### src/rtl/alu_seq.sv
// alu_seq_pkg / alu_seq
//
// Multi-byte sequential ALU engine. On an accepted start it walks `len` bytes
// little-endian: it reads one byte of A, one byte of B, runs them through an
// external combinational ALU with a chained carry, and writes the result byte
// back to memory. Flags are loaded once, when the whole operation completes.
//
// Ports:
//   clk, rst_n                  clock, synchronous active-low reset
//   start, op, len, carry_in    request pulse, operation code, byte count, external carry/borrow
//   a_base, b_base, d_base      operand A, operand B and destination base addresses
//   busy, done, err             engine active, completion pulse, illegal-op pulse
//   flag_c, flag_z              carry/borrow and zero flags of the last completed operation
//   rd_addr, rd_data            memory read port (data valid the cycle after the address)
//   wr_en, wr_addr, wr_data     memory write port
//   alu_cs, alu_a, alu_b, alu_cin          controls to the external ALU
//   alu_s, alu_zero, alu_cout              results from the external ALU

package alu_seq_pkg;

    // ALU control codes shared with the external ALU.
    localparam int AC_W = 2;
    localparam logic [AC_W-1:0] AC_AD = 2'd0;  // a + b + cin
    localparam logic [AC_W-1:0] AC_SB = 2'd1;  // a + ~b + cin, cout reports borrow
    localparam logic [AC_W-1:0] AC_AN = 2'd2;  // a & b
    localparam logic [AC_W-1:0] AC_OR = 2'd3;  // a | b

    // Operation codes on the op input.
    localparam logic [2:0] OP_ADD = 3'd0;
    localparam logic [2:0] OP_ADC = 3'd1;
    localparam logic [2:0] OP_SUB = 3'd2;
    localparam logic [2:0] OP_SBB = 3'd3;
    localparam logic [2:0] OP_AND = 3'd4;
    localparam logic [2:0] OP_OR  = 3'd5;

endpackage

module alu_seq
    import alu_seq_pkg::*;
#(
    parameter int N  = 8,
    parameter int AW = 8
) (
    input  logic            clk,
    input  logic            rst_n,

    input  logic            start,
    input  logic [2:0]      op,
    input  logic [3:0]      len,
    input  logic [AW-1:0]   a_base,
    input  logic [AW-1:0]   b_base,
    input  logic [AW-1:0]   d_base,
    input  logic            carry_in,

    output logic            busy,
    output logic            done,
    output logic            err,
    output logic            flag_c,
    output logic            flag_z,

    output logic [AW-1:0]   rd_addr,
    input  logic [N-1:0]    rd_data,
    output logic            wr_en,
    output logic [AW-1:0]   wr_addr,
    output logic [N-1:0]    wr_data,

    output logic [AC_W-1:0] alu_cs,
    output logic [N-1:0]    alu_a,
    output logic [N-1:0]    alu_b,
    output logic            alu_cin,
    input  logic [N-1:0]    alu_s,
    input  logic            alu_zero,
    input  logic            alu_cout
);

    typedef enum logic [2:0] {
        ST_IDLE,
        ST_RD_A,
        ST_RD_B,
        ST_EXEC,
        ST_DONE
    } state_e;

    state_e          state_q;
    logic [3:0]      i_q;
    logic [2:0]      op_q;
    logic [3:0]      len_q;
    logic [AW-1:0]   a_base_q;
    logic [AW-1:0]   b_base_q;
    logic [AW-1:0]   d_base_q;
    logic [N-1:0]    a_byte_q;
    logic            carry_q;      // carry fed into the next byte (ALU carry sense)
    logic            cout_last_q;  // flag_c candidate from the most recent byte
    logic            zacc_q;       // AND of alu_zero over all bytes so far
    logic            done_q;
    logic            err_q;
    logic            flag_c_q;
    logic            flag_z_q;

    logic [AC_W-1:0] alu_cs_d;
    logic            is_arith_d;
    logic            is_sub_d;
    logic            carry_d;
    logic            cout_last_d;
    logic            carry_init_d;

    // Decode of the latched operation.
    // NOTE: every signal assigned in an always_comb gets a default first, so no
    // path through the case leaves it unassigned and no latch is inferred.
    always_comb begin
        alu_cs_d   = AC_OR;
        is_arith_d = 1'b0;
        is_sub_d   = 1'b0;
        case (op_q)
            OP_ADD, OP_ADC: begin
                alu_cs_d   = AC_AD;
                is_arith_d = 1'b1;
            end
            OP_SUB, OP_SBB: begin
                alu_cs_d   = AC_SB;
                is_arith_d = 1'b1;
                is_sub_d   = 1'b1;
            end
            OP_AND:  alu_cs_d = AC_AN;
            default: alu_cs_d = AC_OR;
        endcase
    end

    // alu_cout is a borrow for AC_SB, while alu_cin always uses carry sense,
    // so the chain inverts it for subtraction. The flag keeps the raw borrow.
    assign carry_d     = is_arith_d & (is_sub_d ? ~alu_cout : alu_cout);
    assign cout_last_d = is_arith_d & alu_cout;

    // Initial chained carry, taken from the op/carry_in present at acceptance.
    always_comb begin
        carry_init_d = 1'b0;
        case (op)
            OP_ADC:  carry_init_d = carry_in;
            OP_SUB:  carry_init_d = 1'b1;
            OP_SBB:  carry_init_d = ~carry_in;
            default: carry_init_d = 1'b0;
        endcase
    end

    // NOTE: sequential state uses non-blocking assignments so every register
    // samples the pre-edge values, independent of statement order.
    always_ff @(posedge clk) begin
        if (!rst_n) begin
            state_q     <= ST_IDLE;
            i_q         <= '0;
            op_q        <= OP_ADD;
            len_q       <= '0;
            a_base_q    <= '0;
            b_base_q    <= '0;
            d_base_q    <= '0;
            a_byte_q    <= '0;
            carry_q     <= 1'b0;
            cout_last_q <= 1'b0;
            zacc_q      <= 1'b1;
            done_q      <= 1'b0;
            err_q       <= 1'b0;
            flag_c_q    <= 1'b0;
            flag_z_q    <= 1'b0;
        end else begin
            done_q <= 1'b0;
            err_q  <= 1'b0;
            case (state_q)
                ST_IDLE: begin
                    if (start) begin
                        if (op > OP_OR) begin
                            err_q <= 1'b1;
                        end else begin
                            op_q        <= op;
                            len_q       <= len;
                            a_base_q    <= a_base;
                            b_base_q    <= b_base;
                            d_base_q    <= d_base;
                            i_q         <= '0;
                            carry_q     <= carry_init_d;
                            cout_last_q <= 1'b0;
                            zacc_q      <= 1'b1;
                            state_q     <= (len == 4'd0) ? ST_DONE : ST_RD_A;
                        end
                    end
                end
                ST_RD_A: state_q <= ST_RD_B;
                ST_RD_B: begin
                    // rd_data now holds the A byte addressed in RD_A.
                    a_byte_q <= rd_data;
                    state_q  <= ST_EXEC;
                end
                ST_EXEC: begin
                    carry_q     <= carry_d;
                    cout_last_q <= cout_last_d;
                    zacc_q      <= zacc_q & alu_zero;
                    if (i_q == len_q - 4'd1) begin
                        state_q <= ST_DONE;
                    end else begin
                        i_q     <= i_q + 4'd1;
                        state_q <= ST_RD_A;
                    end
                end
                ST_DONE: begin
                    done_q   <= 1'b1;
                    flag_c_q <= cout_last_q;
                    flag_z_q <= zacc_q;
                    state_q  <= ST_IDLE;
                end
                default: state_q <= ST_IDLE;
            endcase
        end
    end

    // Memory and ALU drive, decoded from the state register. Addresses wrap
    // naturally because the sums are AW bits wide.
    always_comb begin
        rd_addr = '0;
        wr_en   = 1'b0;
        wr_addr = '0;
        wr_data = '0;
        alu_cs  = AC_AD;
        alu_a   = '0;
        alu_b   = '0;
        alu_cin = 1'b0;
        case (state_q)
            ST_RD_A: rd_addr = a_base_q + AW'(i_q);
            ST_RD_B: rd_addr = b_base_q + AW'(i_q);
            ST_EXEC: begin
                alu_cs  = alu_cs_d;
                alu_a   = a_byte_q;
                alu_b   = rd_data;
                alu_cin = carry_q;
                wr_en   = 1'b1;
                wr_addr = d_base_q + AW'(i_q);
                wr_data = alu_s;
            end
            default: ;
        endcase
    end

    assign busy   = (state_q != ST_IDLE);
    assign done   = done_q;
    assign err    = err_q;
    assign flag_c = flag_c_q;
    assign flag_z = flag_z_q;

endmodule

### config.mk
export PLATFORM = asap7
export DESIGN_NAME = alu_seq
export DESIGN_NICKNAME = d
export VERILOG_FILES = /design/src/rtl/alu_seq.sv
export SDC_FILE = /design/constraint.sdc
export NUM_CORES = 1
export LEC_CHECK = 0
export ABC_AREA = 1
export BUFFER_PORTS_ARGS = -buffer_cell BUFx2_ASAP7_75t_R
export CAP_MARGIN = 20
export CORE_MARGIN = 1
export CORE_UTILIZATION = 40
export CORNER = TC
export CTS_CLUSTER_DIAMETER = 10
export CTS_CLUSTER_SIZE = 20
export DETAILED_ROUTE_END_ITERATION = 10
export GPL_TIMING_DRIVEN = 0
export PLACE_DENSITY = 0.69
export SLEW_MARGIN = 40
export SYNTH_ARGS = -nofsm -noshare
export SYNTH_HDL_FRONTEND = slang
export SYNTH_SLANG_ARGS = --single-unit
### constraint.sdc
# times in ps, capacitances in fF
create_clock -name clk -period 750 [get_ports clk]
set_input_delay 112.5 -clock clk [delete_from_list [all_inputs] [get_ports clk]]
set_output_delay 112.5 -clock clk [all_outputs]
set_load 2 [all_outputs]
==> metrics.csv, run 1 <==
metric,value,unit
area of the mapped netlist,48.6,sq um
number of port buffers,100,
crit path DAT,398,ps
unrepaired setup endpoints after global routing,false,
status,finished clean,
Synth Warn #,1,
syn avg cell area,0.120,sq um
Reg2Reg Depth,7,
I/O Pins,102,
Reg2Reg Setup Slack,445,ps
1st-pass router iterations,3,
Post-CTS Setup Repair Bufs,0,
leakage,55.6,nW
Worst Hold Path EP,op_q[0],
startpoint types,flip-flop,
post-synth net total,460,
layout cell share with drive strength beyond 1,49.8,%
Peak Freq,1960,MHz
kind of critical path,reg2out,
initial core utilization,41.0,%
"Max FO, Critical Path",7,
TritonCTS Buffers,5,
WL per Instance,1.83,um
full die area,170,sq um
FP Rows,40,
Slew HR,72.1,%
Root Buffer,BUFx4,
grt ovf,0,
core area,118,sq um
max-slew violations,0,
Longest Clk Path Bufs,2,
synth unique cells,32,
Clock Skew,3.48,ps
Peak VDD IR,1.40,mV
worst min path class,reg2reg,
CTS tree,built,
worst-margin pin slew,89.1,ps
"Period Utilization, post-route",68.0,%
ys flop type,DFFHQNx1,
final hold violations,0,
Pwr Density,3890,nW/um^2
detailed placement HPWL,888,um
Die W,13.0,um
total track usage,7.92,%
Post-Syn Instances,405,
die height,13.0,um
setup TNS,0,ps
gpl congestion,0.547,
DRC violations left,0,
Starting DRT DRC Count,34,
sequence of cells on the critical path,"OR2x2, BUFx2, OA21x2, OAI22x1, FAx1, NOR2x1, AND2x2, INVx1, OR3x1, AND3x1, BUFx2",
wire length on M4,78,um
hold path start,op_q[0],
Final Util,49.8,%
pin count of the biggest net entering global routing,16,
critical path's slowest cell,DFFHQNx1,
clock sink count,53,
register area share after synthesis,31.8,%
launching point of the worst reg2reg path,state_q[0],
post-route ant nets,0,
antenna cells,0,
FF-to-FF End,a_base_q[1],
vias in the first global route,3657,
hold-fix buffers at CTS,0,
Detailed Route WL,1.08,mm
M2 wire length,399,um
DR vias,3785,
Tmin final,510,ps
Synth-to-Final Area Change,21.4,%
clock transition at the registers of the reported paths,27,ps
WP data required,638,ps
Final setup viols,0,
Most common cell on crit path,BUFx2,
Worst Setup End Kind,output port,
max incr delay on CP,77,ps
worst hold path depth,2,
M3 WL,519,um
# resized after CTS,0,
Post-synth ARST share,0,%
H-tree levels,2,
via/cell ratio,6.39,
"flops & latches, synth",53,
Final Net Count,567,
Worst-Skew Late Latency,59,ps
Max-cap violations,0,
first-pass GRT wire length,1.69,mm
-- power by group --
group,leakage (nW),internal (mW),total [mW],switching [mW]
Clock,0.981,0.0183,0.0446,0.0263
Sequential,11.8,0.0972,0.104,0.00725
Combinational,42.8,0.0366,0.0802,0.0435
-- cell usage after synthesis, types with 2 or more instances --
| master | n | area (sq um) |
|---|---|---|
| AND2x2 | 35 | 3.06 |
| AND3x1 | 11 | 0.962 |
| AO21x1 | 12 | 1.05 |
| AOI21x1 | 22 | 2.57 |
| BUFx2 | 18 | 1.31 |
| BUFx3 | 2 | 0.175 |
| BUFx6f | 3 | 0.437 |
| DFFHQNx1 | 53 | 15.5 |
| FAx1 | 2 | 0.408 |
| INVx1 | 49 | 2.14 |
| INVx2 | 3 | 0.175 |
| NAND2x1 | 43 | 3.76 |
| NAND2x2 | 4 | 0.583 |
| NOR2x1 | 24 | 2.10 |
| NOR3x1 | 9 | 1.44 |
| OA211x2 | 22 | 2.57 |
| OA21x2 | 46 | 4.69 |
| OAI21x1 | 18 | 2.10 |
| OR2x2 | 2 | 0.175 |
| OR3x1 | 7 | 0.612 |
| XNOR2x2 | 3 | 0.481 |
| XOR2x2 | 7 | 1.12 |
-- layout make-up --
type                       instances  area, sq um
fill                             649         59.4
multi-input combinational        275         28.7
sequential                        53         15.5
timing repair buffer             100         7.29
inverter                          53         2.39
tap                               80         2.33
buffer                            24         2.04
clock buffer                       6        0.714
clock inverter                     1       0.0729
-- routing by layer --
metal | track usage, % | vias to the layer above | part of all wire, %
M1 | - | 1530 | -
M2 | 17.1 | 1993 | 37
M3 | 15.4 | 187 | 48
M4 | 2.20 | 75 | 7.2
M5 | 4.18 | 0 | 7.7
M6 | 0 | 0 | 0
M7 | 0 | - | 0
-- worst max path at each step --
stage	cells past startpoint	start	end	slack, ps
6_report	11	i_q[0]	wr_addr[7]	240
3_3_place_gp	11	i_q[0]	wr_addr[7]	307
5_1_grt	11	i_q[0]	wr_addr[7]	225
3_5_place_dp	11	i_q[0]	wr_addr[7]	307
4_1_cts	11	i_q[0]	wr_addr[7]	238
2_1_floorplan	10	i_q[0]	wr_addr[7]	341
-- through the flow --
| stage | cell area (sq um) | cells | hold slack [ps] | total power, mW | setup slack, ps |
|---|---|---|---|---|---|
| after global placement | 58.2 | 585 | 65.5 | 0.188 | 307 |
| after global routing | 59.0 | 592 | 69.5 | 0.237 | 225 |
| after detailed placement | 58.2 | 585 | 65.5 | 0.188 | 307 |
| after CTS | 59.0 | 592 | 65.4 | 0.230 | 238 |
| final | 59.0 | 592 | 65.1 | 0.229 | 240 |
| after floorplan | 48.6 | 405 | 63.7 | 0.173 | 341 |
-- layout by cell type, fill, tap and decap left out, types with 2 or more instances in the layout --
| master | Yosys | routed |
|---|---|---|
| AND2x2 | 35 | 35 |
| AND3x1 | 11 | 11 |
| AO21x1 | 12 | 12 |
| AOI21x1 | 22 | 22 |
| BUFx2 | 18 | 118 |
| BUFx3 | 2 | 2 |
| BUFx4 | 0 | 5 |
| BUFx6f | 3 | 3 |
| DFFHQNx1 | 53 | 53 |
| FAx1 | 2 | 2 |
| INVx1 | 49 | 49 |
| INVx2 | 3 | 3 |
| INVx3 | 1 | 2 |
| NAND2x1 | 43 | 43 |
| NAND2x2 | 4 | 4 |
| NOR2x1 | 24 | 24 |
| NOR3x1 | 9 | 9 |
| OA211x2 | 22 | 22 |
| OA21x2 | 46 | 46 |
| OAI21x1 | 18 | 18 |
| OR2x2 | 2 | 2 |
| OR3x1 | 7 | 7 |
| XNOR2x2 | 3 | 3 |
| XOR2x2 | 7 | 7 |
-- critical path: cells and delay by family, from the launching register on --
family / cells / cell delay, ps
AOI/OAI and AO/OA: 2 / 39
adders and majority gates: 1 / 37
and+or+nand+nor: 5 / 123
buffers and inverters: 3 / 61
DFF: 1 / 77
-- logic make-up after synthesis --
group,count (synthesis),synth area share [%]
and+or+nand+nor,140,27.4
buffers and inverters,77,9.12
adders and majority gates,2,0.840
DFF,53,31.8
xor gates and xnor gates,10,3.30
AOI/OAI and AO/OA,123,27.5
-- flip-flops by register name, indices dropped and copies added, names as in the netlist, 3 cells and up --
signal,count
a_base_q,8
b_base_q,8
op_q,3
a_byte_q,8
d_base_q,8
state_q,3
len_q,4
i_q,4
Note: power is estimated with default switching activity, not from simulation.
==> inputs of run 2 (changes only) <==
PLACE_DENSITY = 0.72   (was 0.69)
clock period = 420 ps   (was 750 ps; I/O delays follow)
==> run 2 against run 1 <==
Compared with the run above:
- non-clock buffer count increased by 26
- global-route usage increased by 0.30 points
- sequential power increased by 80%
- the run now ends with negative setup slack unresolved
- cell count increased by 4.4%
- largest cell class unchanged
- sequential share of layout area decreased by 1.2 points
- clock skew decreased by 0.30 ps
==> metrics.csv, run 2 (synthesis results as in run 1) <==
metric,value,unit,change
pin count of the biggest net entering global routing,15,,-1
placed cell areas,58.2,sq um,unchanged
initial core utilization,41.0,%,unchanged
I/O Pins,102,,unchanged
1st-pass router iterations,3,,unchanged
Worst Setup End Kind,output port,,
worst min path class,in2reg,,
Root Buffer,BUFx4,,
DRC violations left,0,,unchanged
full die area,170,sq um,unchanged
via/cell ratio,6.45,,+0.85%
FP Rows,40,,unchanged
hold-fix buffers at CTS,0,,unchanged
DR vias,3985,,+5.3%
worst hold margin,21.4,ps,-43.7 ps
Die W,13.0,um,unchanged
Finished Cell Area,61.9,sq um,+4.9%
"Max FO, Critical Path",4,,-3
setup TNS,-14.1,ps,-14.1 ps
post-route ant nets,0,,unchanged
worst-margin pin slew,85.4,ps,-3.72 ps
dpl cells,585,,unchanged
Most common cell on crit path,NOR2x1,,
Detailed Route WL,1.14,mm,+5.3%
critical path's slowest cell,DFFHQNx1,,
Final Util,52.3,%,+2.5 points
Slew HR,73.3,%,+1.2 points
wire length on M4,90,um,+15%
"delay-heaviest family, CP",simple AND/OR/NAND/NOR gates,,
Layout Cells excl Fill,618,,+4.4%
final hold violations,0,,unchanged
Final setup viols,4,,+4
M2 wire length,403,um,+1.0%
Max-cap violations,0,,unchanged
first-pass GRT wire length,1.77,mm,+4.3%
final worst slack,-6.97,ps,-247 ps
CTS tree,built,,
dpl ws,25.1,ps,-282 ps
max-slew violations,0,,unchanged
Synth-to-Final Area Change,27.4,%,
"most common cell after layout, fill and taps aside",BUFx2,,
most frequent cells in the layout,"BUFx2, DFFHQNx1, INVx1, OA21x2, NAND2x1",,
status,finished with violations,,
WL per Instance,1.84,um,+0.84%
total power,417,uW,+82%
crit path DAT,364,ps,-34 ps
CP bufs+invs,2,,-1
detailed placement HPWL,881,um,-0.84%
sequence of cells on the critical path,"NAND2x2, NOR2x2, NOR2x1, OAI21x1, BUFx3, NAND2x1, NOR3x1, AOI21x1, AO21x1, NOR2x1, BUFx2",,
Clock Skew,3.18,ps,-0.299 ps
TritonCTS Buffers,5,,unchanged
"Period Utilization, post-route",102,%,
Pwr Density,6740,nW/um^2,+73%
Longest Clk Path Bufs,2,,unchanged
total track usage,8.22,%,+0.30 points
Final Net Count,593,,+4.6%
number of port buffers,100,,unchanged
startpoint types,flip-flop,,
Starting DRT DRC Count,69,,+100%
kind of critical path,reg2out,,
clock sink count,53,,unchanged
failing checks,negative setup slack,,
WP data required,357,ps,-280 ps
clock transition at the registers of the reported paths,28,ps,about the same
unrepaired setup endpoints after global routing,true,,
Peak Freq,2340,MHz,
leakage,61.5,nW,+10%
Peak VDD IR,2.28,mV,+63%
Worst-Skew Late Latency,59,ps,about the same
max incr delay on CP,69,ps,-8 ps
antenna cells,0,,unchanged
layout cell share with drive strength beyond 1,53.5,%,+3.7 points
vias in the first global route,3785,,+3.5%
Tmin final,427,ps,
grt ovf,0,,unchanged
gpl congestion,0.543,,-0.82%
H-tree levels,2,,unchanged
die height,13.0,um,unchanged
core area,118,sq um,unchanged
M3 WL,561,um,+8.1%
[run 2: cell count changes in the layout (fill, tap and decap cells not counted), moves of 2 or more]
cell	delta
BUFx6f	+3
BUFx3	+27
BUFx2	-4
BUFx4f	+2
INVx1	-2
INVx2	+2
NOR3x2	+2
NOR3x1	-2
[run 2: final timing paths]
kind                   start          end  slack [ps]  depth (start not counted)
setup reg to reg  state_q[2]  d_base_q[6]         103                          8
hold reg to reg      op_q[0]      op_q[0]          66                          2
hold / removal         op[2]          err          21                          2
setup / recovery  state_q[2]   rd_addr[6]          -7                         11
[run 2: per-layer routing]
layer  up-vias  global-route usage, %  share of wire (%)
M1        1581                      -                  -
M2        2097                   17.5                 35
M3         225                   16.5                 49
M4          80                   2.08                7.9
M5           2                   4.13                7.2
M6           0                      0                  0
M7           -                      0                  0
[run 2: power by group]
part           switching (mW)  internal [mW]
logic                  0.0825         0.0738
clock network          0.0457         0.0285
registers              0.0131          0.174
total                   0.141          0.276
[run 2: area by class of cell]
cell class	instances	area, sq um
fill	635	56.5
multi-input combinational	275	29.1
sequential	53	15.5
timing repair buffer	127	9.87
inverter	53	2.42
tap	80	2.33
buffer	23	2.01
clock buffer	7	0.700
[run 2: what timing repair did]
action | in CTS | in global routing
pin swaps | 15 | 22
gates cloned | 0 | 1
endpoints found under the setup margin | 9 | 9
gates resized for setup | 8 | 6
setup buffers | 13 | 13
==> inputs of run 3 (changes only) <==
CORE_UTILIZATION = 38   (was 40)
GPL_TIMING_DRIVEN = unset   (was 0)
PLACE_DENSITY = 0.69   (was 0.72)
==> run 3 against run 2 <==
Compared with the run above:
- the flow still finishes with violations (negative setup slack)
- cell count fell by 1.3%
- global-route usage fell by 0.73 points
- setup slack got worse by 2.4 ps
- core utilization fell by 3.1 points
- clock power rose by 2%
- via count fell by 3.1%
==> metrics.csv, run 3 (synthesis results as in run 1) <==
metric,value,unit,change
status,finished with violations,,
failing checks,negative setup slack,,
first-pass GRT wire length,1.74,mm,-1.5%
max-slew violations,0,,unchanged
Clock Skew,3.91,ps,+0.726 ps
antenna cells,0,,unchanged
launching point of the worst reg2reg path,state_q[2],,
unrepaired setup endpoints after global routing,true,,
final hold violations,0,,unchanged
pin count of the biggest net entering global routing,45,,+30
initial core utilization,39.1,%,-2.0 points
number of port buffers,101,,+1.0%
Tmin final,429,ps,+2.40 ps
1st-pass router iterations,4,,+1
WL per Instance,1.78,um,-3.4%
most frequent cells in the layout,"BUFx2, DFFHQNx1, INVx1, OA21x2, NAND2x1",,
worst hold path depth,2,,unchanged
"Period Utilization, post-route",102,%,+0.57 points
Pwr Density,6830,nW/um^2,+1.3%
FF+latch area,15.5,sq um,about the same
leakage,60.5,nW,-1.6%
Peak VDD IR,2.16,mV,-5.5%
layout cell share with drive strength beyond 1,53.0,%,-0.50 points
kind of critical path,reg2out,,
Worst-Skew Late Latency,59,ps,about the same
core area,124,sq um,+5.0%
detailed placement HPWL,828,um,-6.0%
clock sink count,53,,unchanged
worst-margin pin slew,143,ps,+57.1 ps
Final setup viols,5,,+1
setup TNS,-25.2,ps,-11.1 ps
Root Buffer,BUFx4,,
Synth-to-Final Area Change,25.9,%,
Cell Int Power,275,uW,-0.25%
DRC violations left,0,,unchanged
TritonCTS Buffers,5,,unchanged
Slew HR,55.5,%,-18 points
FF-to-FF End,a_base_q[1],,
grt ovf,0,,unchanged
hold-fix buffers at CTS,0,,unchanged
die height,13.3,um,+2.2%
final worst slack,-9.37,ps,-2.40 ps
FP Rows,41,,+2.5%
gpl congestion,0.552,,+1.8%
Multi-input gate area,29.0,sq um,-0.35%
I/O Pins,102,,unchanged
startpoint types,flip-flop,,
vias in the first global route,3762,,-0.61%
"most common cell after layout, fill and taps aside",BUFx2,,
Layout Cells excl Fill,610,,-1.3%
crit path DAT,366,ps,+2 ps
Layout fillers,649,,+2.2%
placed cell areas,56.9,sq um,-2.2%
total track usage,7.49,%,-0.73 points
Net Sw Frac,34.1,%,+0.24 points
hold path start,op[2],,
clock group share of total power,18.1,%,+0.3 points
DR vias,3862,,-3.1%
worst min path class,in2reg,,
dpl cells,571,,-2.4%
Final Net Count,582,,-1.9%
Longest Clk Path Bufs,2,,unchanged
Starting DRT DRC Count,65,,-5.8%
"Max FO, Critical Path",6,,+2
Reg2Reg Depth,7,,-1
via/cell ratio,6.33,,-1.8%
total power,418,uW,+0.11%
H-tree levels,2,,unchanged
clock transition at the registers of the reported paths,31,ps,+3 ps
WP data required,357,ps,about the same
Detailed Route WL,1.09,mm,-4.7%
Max-cap violations,0,,unchanged
Worst Hold Path EP,err,,
Finished Cell Area,61.2,sq um,-1.2%
Reg2Reg Setup Slack,60,ps,-42 ps
full die area,177,sq um,+4.4%
Die W,13.3,um,+2.2%
sw power,142,uW,+0.83%
Comb power frac,37.3,%,-0.2 points
Peak Freq,2330,MHz,-0.56%
post-route ant nets,0,,unchanged
dpl ws,13.6,ps,-11.5 ps
CTS tree,built,,
Final Util,49.2,%,-3.1 points
Worst Setup End Kind,output port,,
Seq pwr share,44.6,%,-0.2 points
worst hold margin,20.5,ps,-0.956 ps
==> run 3: changes by cell type in the layout (fill, tap and decap cells not counted), sizes merged <==
cell	change
BUF	-12
INV	+2
==> run 3: area by class of cell <==
cell class | count | area share [%]
inverter | 53 | 4.00
clock buffer | 6 | 0.954
timing repair buffer | 139 | 18.1
clock inverter | 2 | 0.286
tap | 82 | 3.91
multi-input combinational | 275 | 47.4
sequential | 53 | 25.3
==> run 3: timing repair <==
item,in CTS,in global routing
hold endpoints to repair,0,0
gates resized for setup,11,12
setup endpoints to repair,7,31
gates cloned,1,0
setup buffers,20,10
pin swaps,8,18
==> run 3: how the worst max path moves through the flow <==
stage	end	slack [ps]	cells past startpoint	startpoint
after floorplan	wr_addr[7]	60	10	i_q[0]
after global placement	rd_addr[7]	25	13	state_q[0]
after detailed placement	rd_addr[7]	14	13	state_q[0]
after CTS	rd_addr[7]	-9	12	state_q[2]
after global routing	rd_addr[5]	-27	12	state_q[2]
final	rd_addr[5]	-9	12	state_q[2]
==> run 3: power by group through the flow <==
stage          clock network, mW  registers, mW  logic (mW)
5_1_grt                   0.0817          0.187       0.164
2_1_floorplan                  0          0.192       0.116
3_3_place_gp                   0          0.194       0.135
3_5_place_dp                   0          0.194       0.136
4_1_cts                   0.0771          0.186       0.149
6_report                  0.0757          0.186       0.156
==> run 3: layer usage <==
metal | routed length [um] | share of wire (%) | global-route usage (%)
M2 | 401 | 37 | 16.8
M3 | 502 | 46 | 14.2
M4 | 96 | 8.8 | 1.95
M5 | 84 | 7.7 | 3.94
M6 | 0 | 0 | 0
M7 | 0 | 0 | 0
==> run 3: critical path, stage by stage (launching register included) <==
cell and delay [ps]:
DFFHQNx1 71, NAND2x2 29, NOR2x2 30, NOR2x2 19, OAI21x1 18, INVx1 19
NOR2x1 19, NAND2x1 25, INVx1 13, AOI21x1 14, NAND2x1 12, AOI21x1 13
BUFx3 22
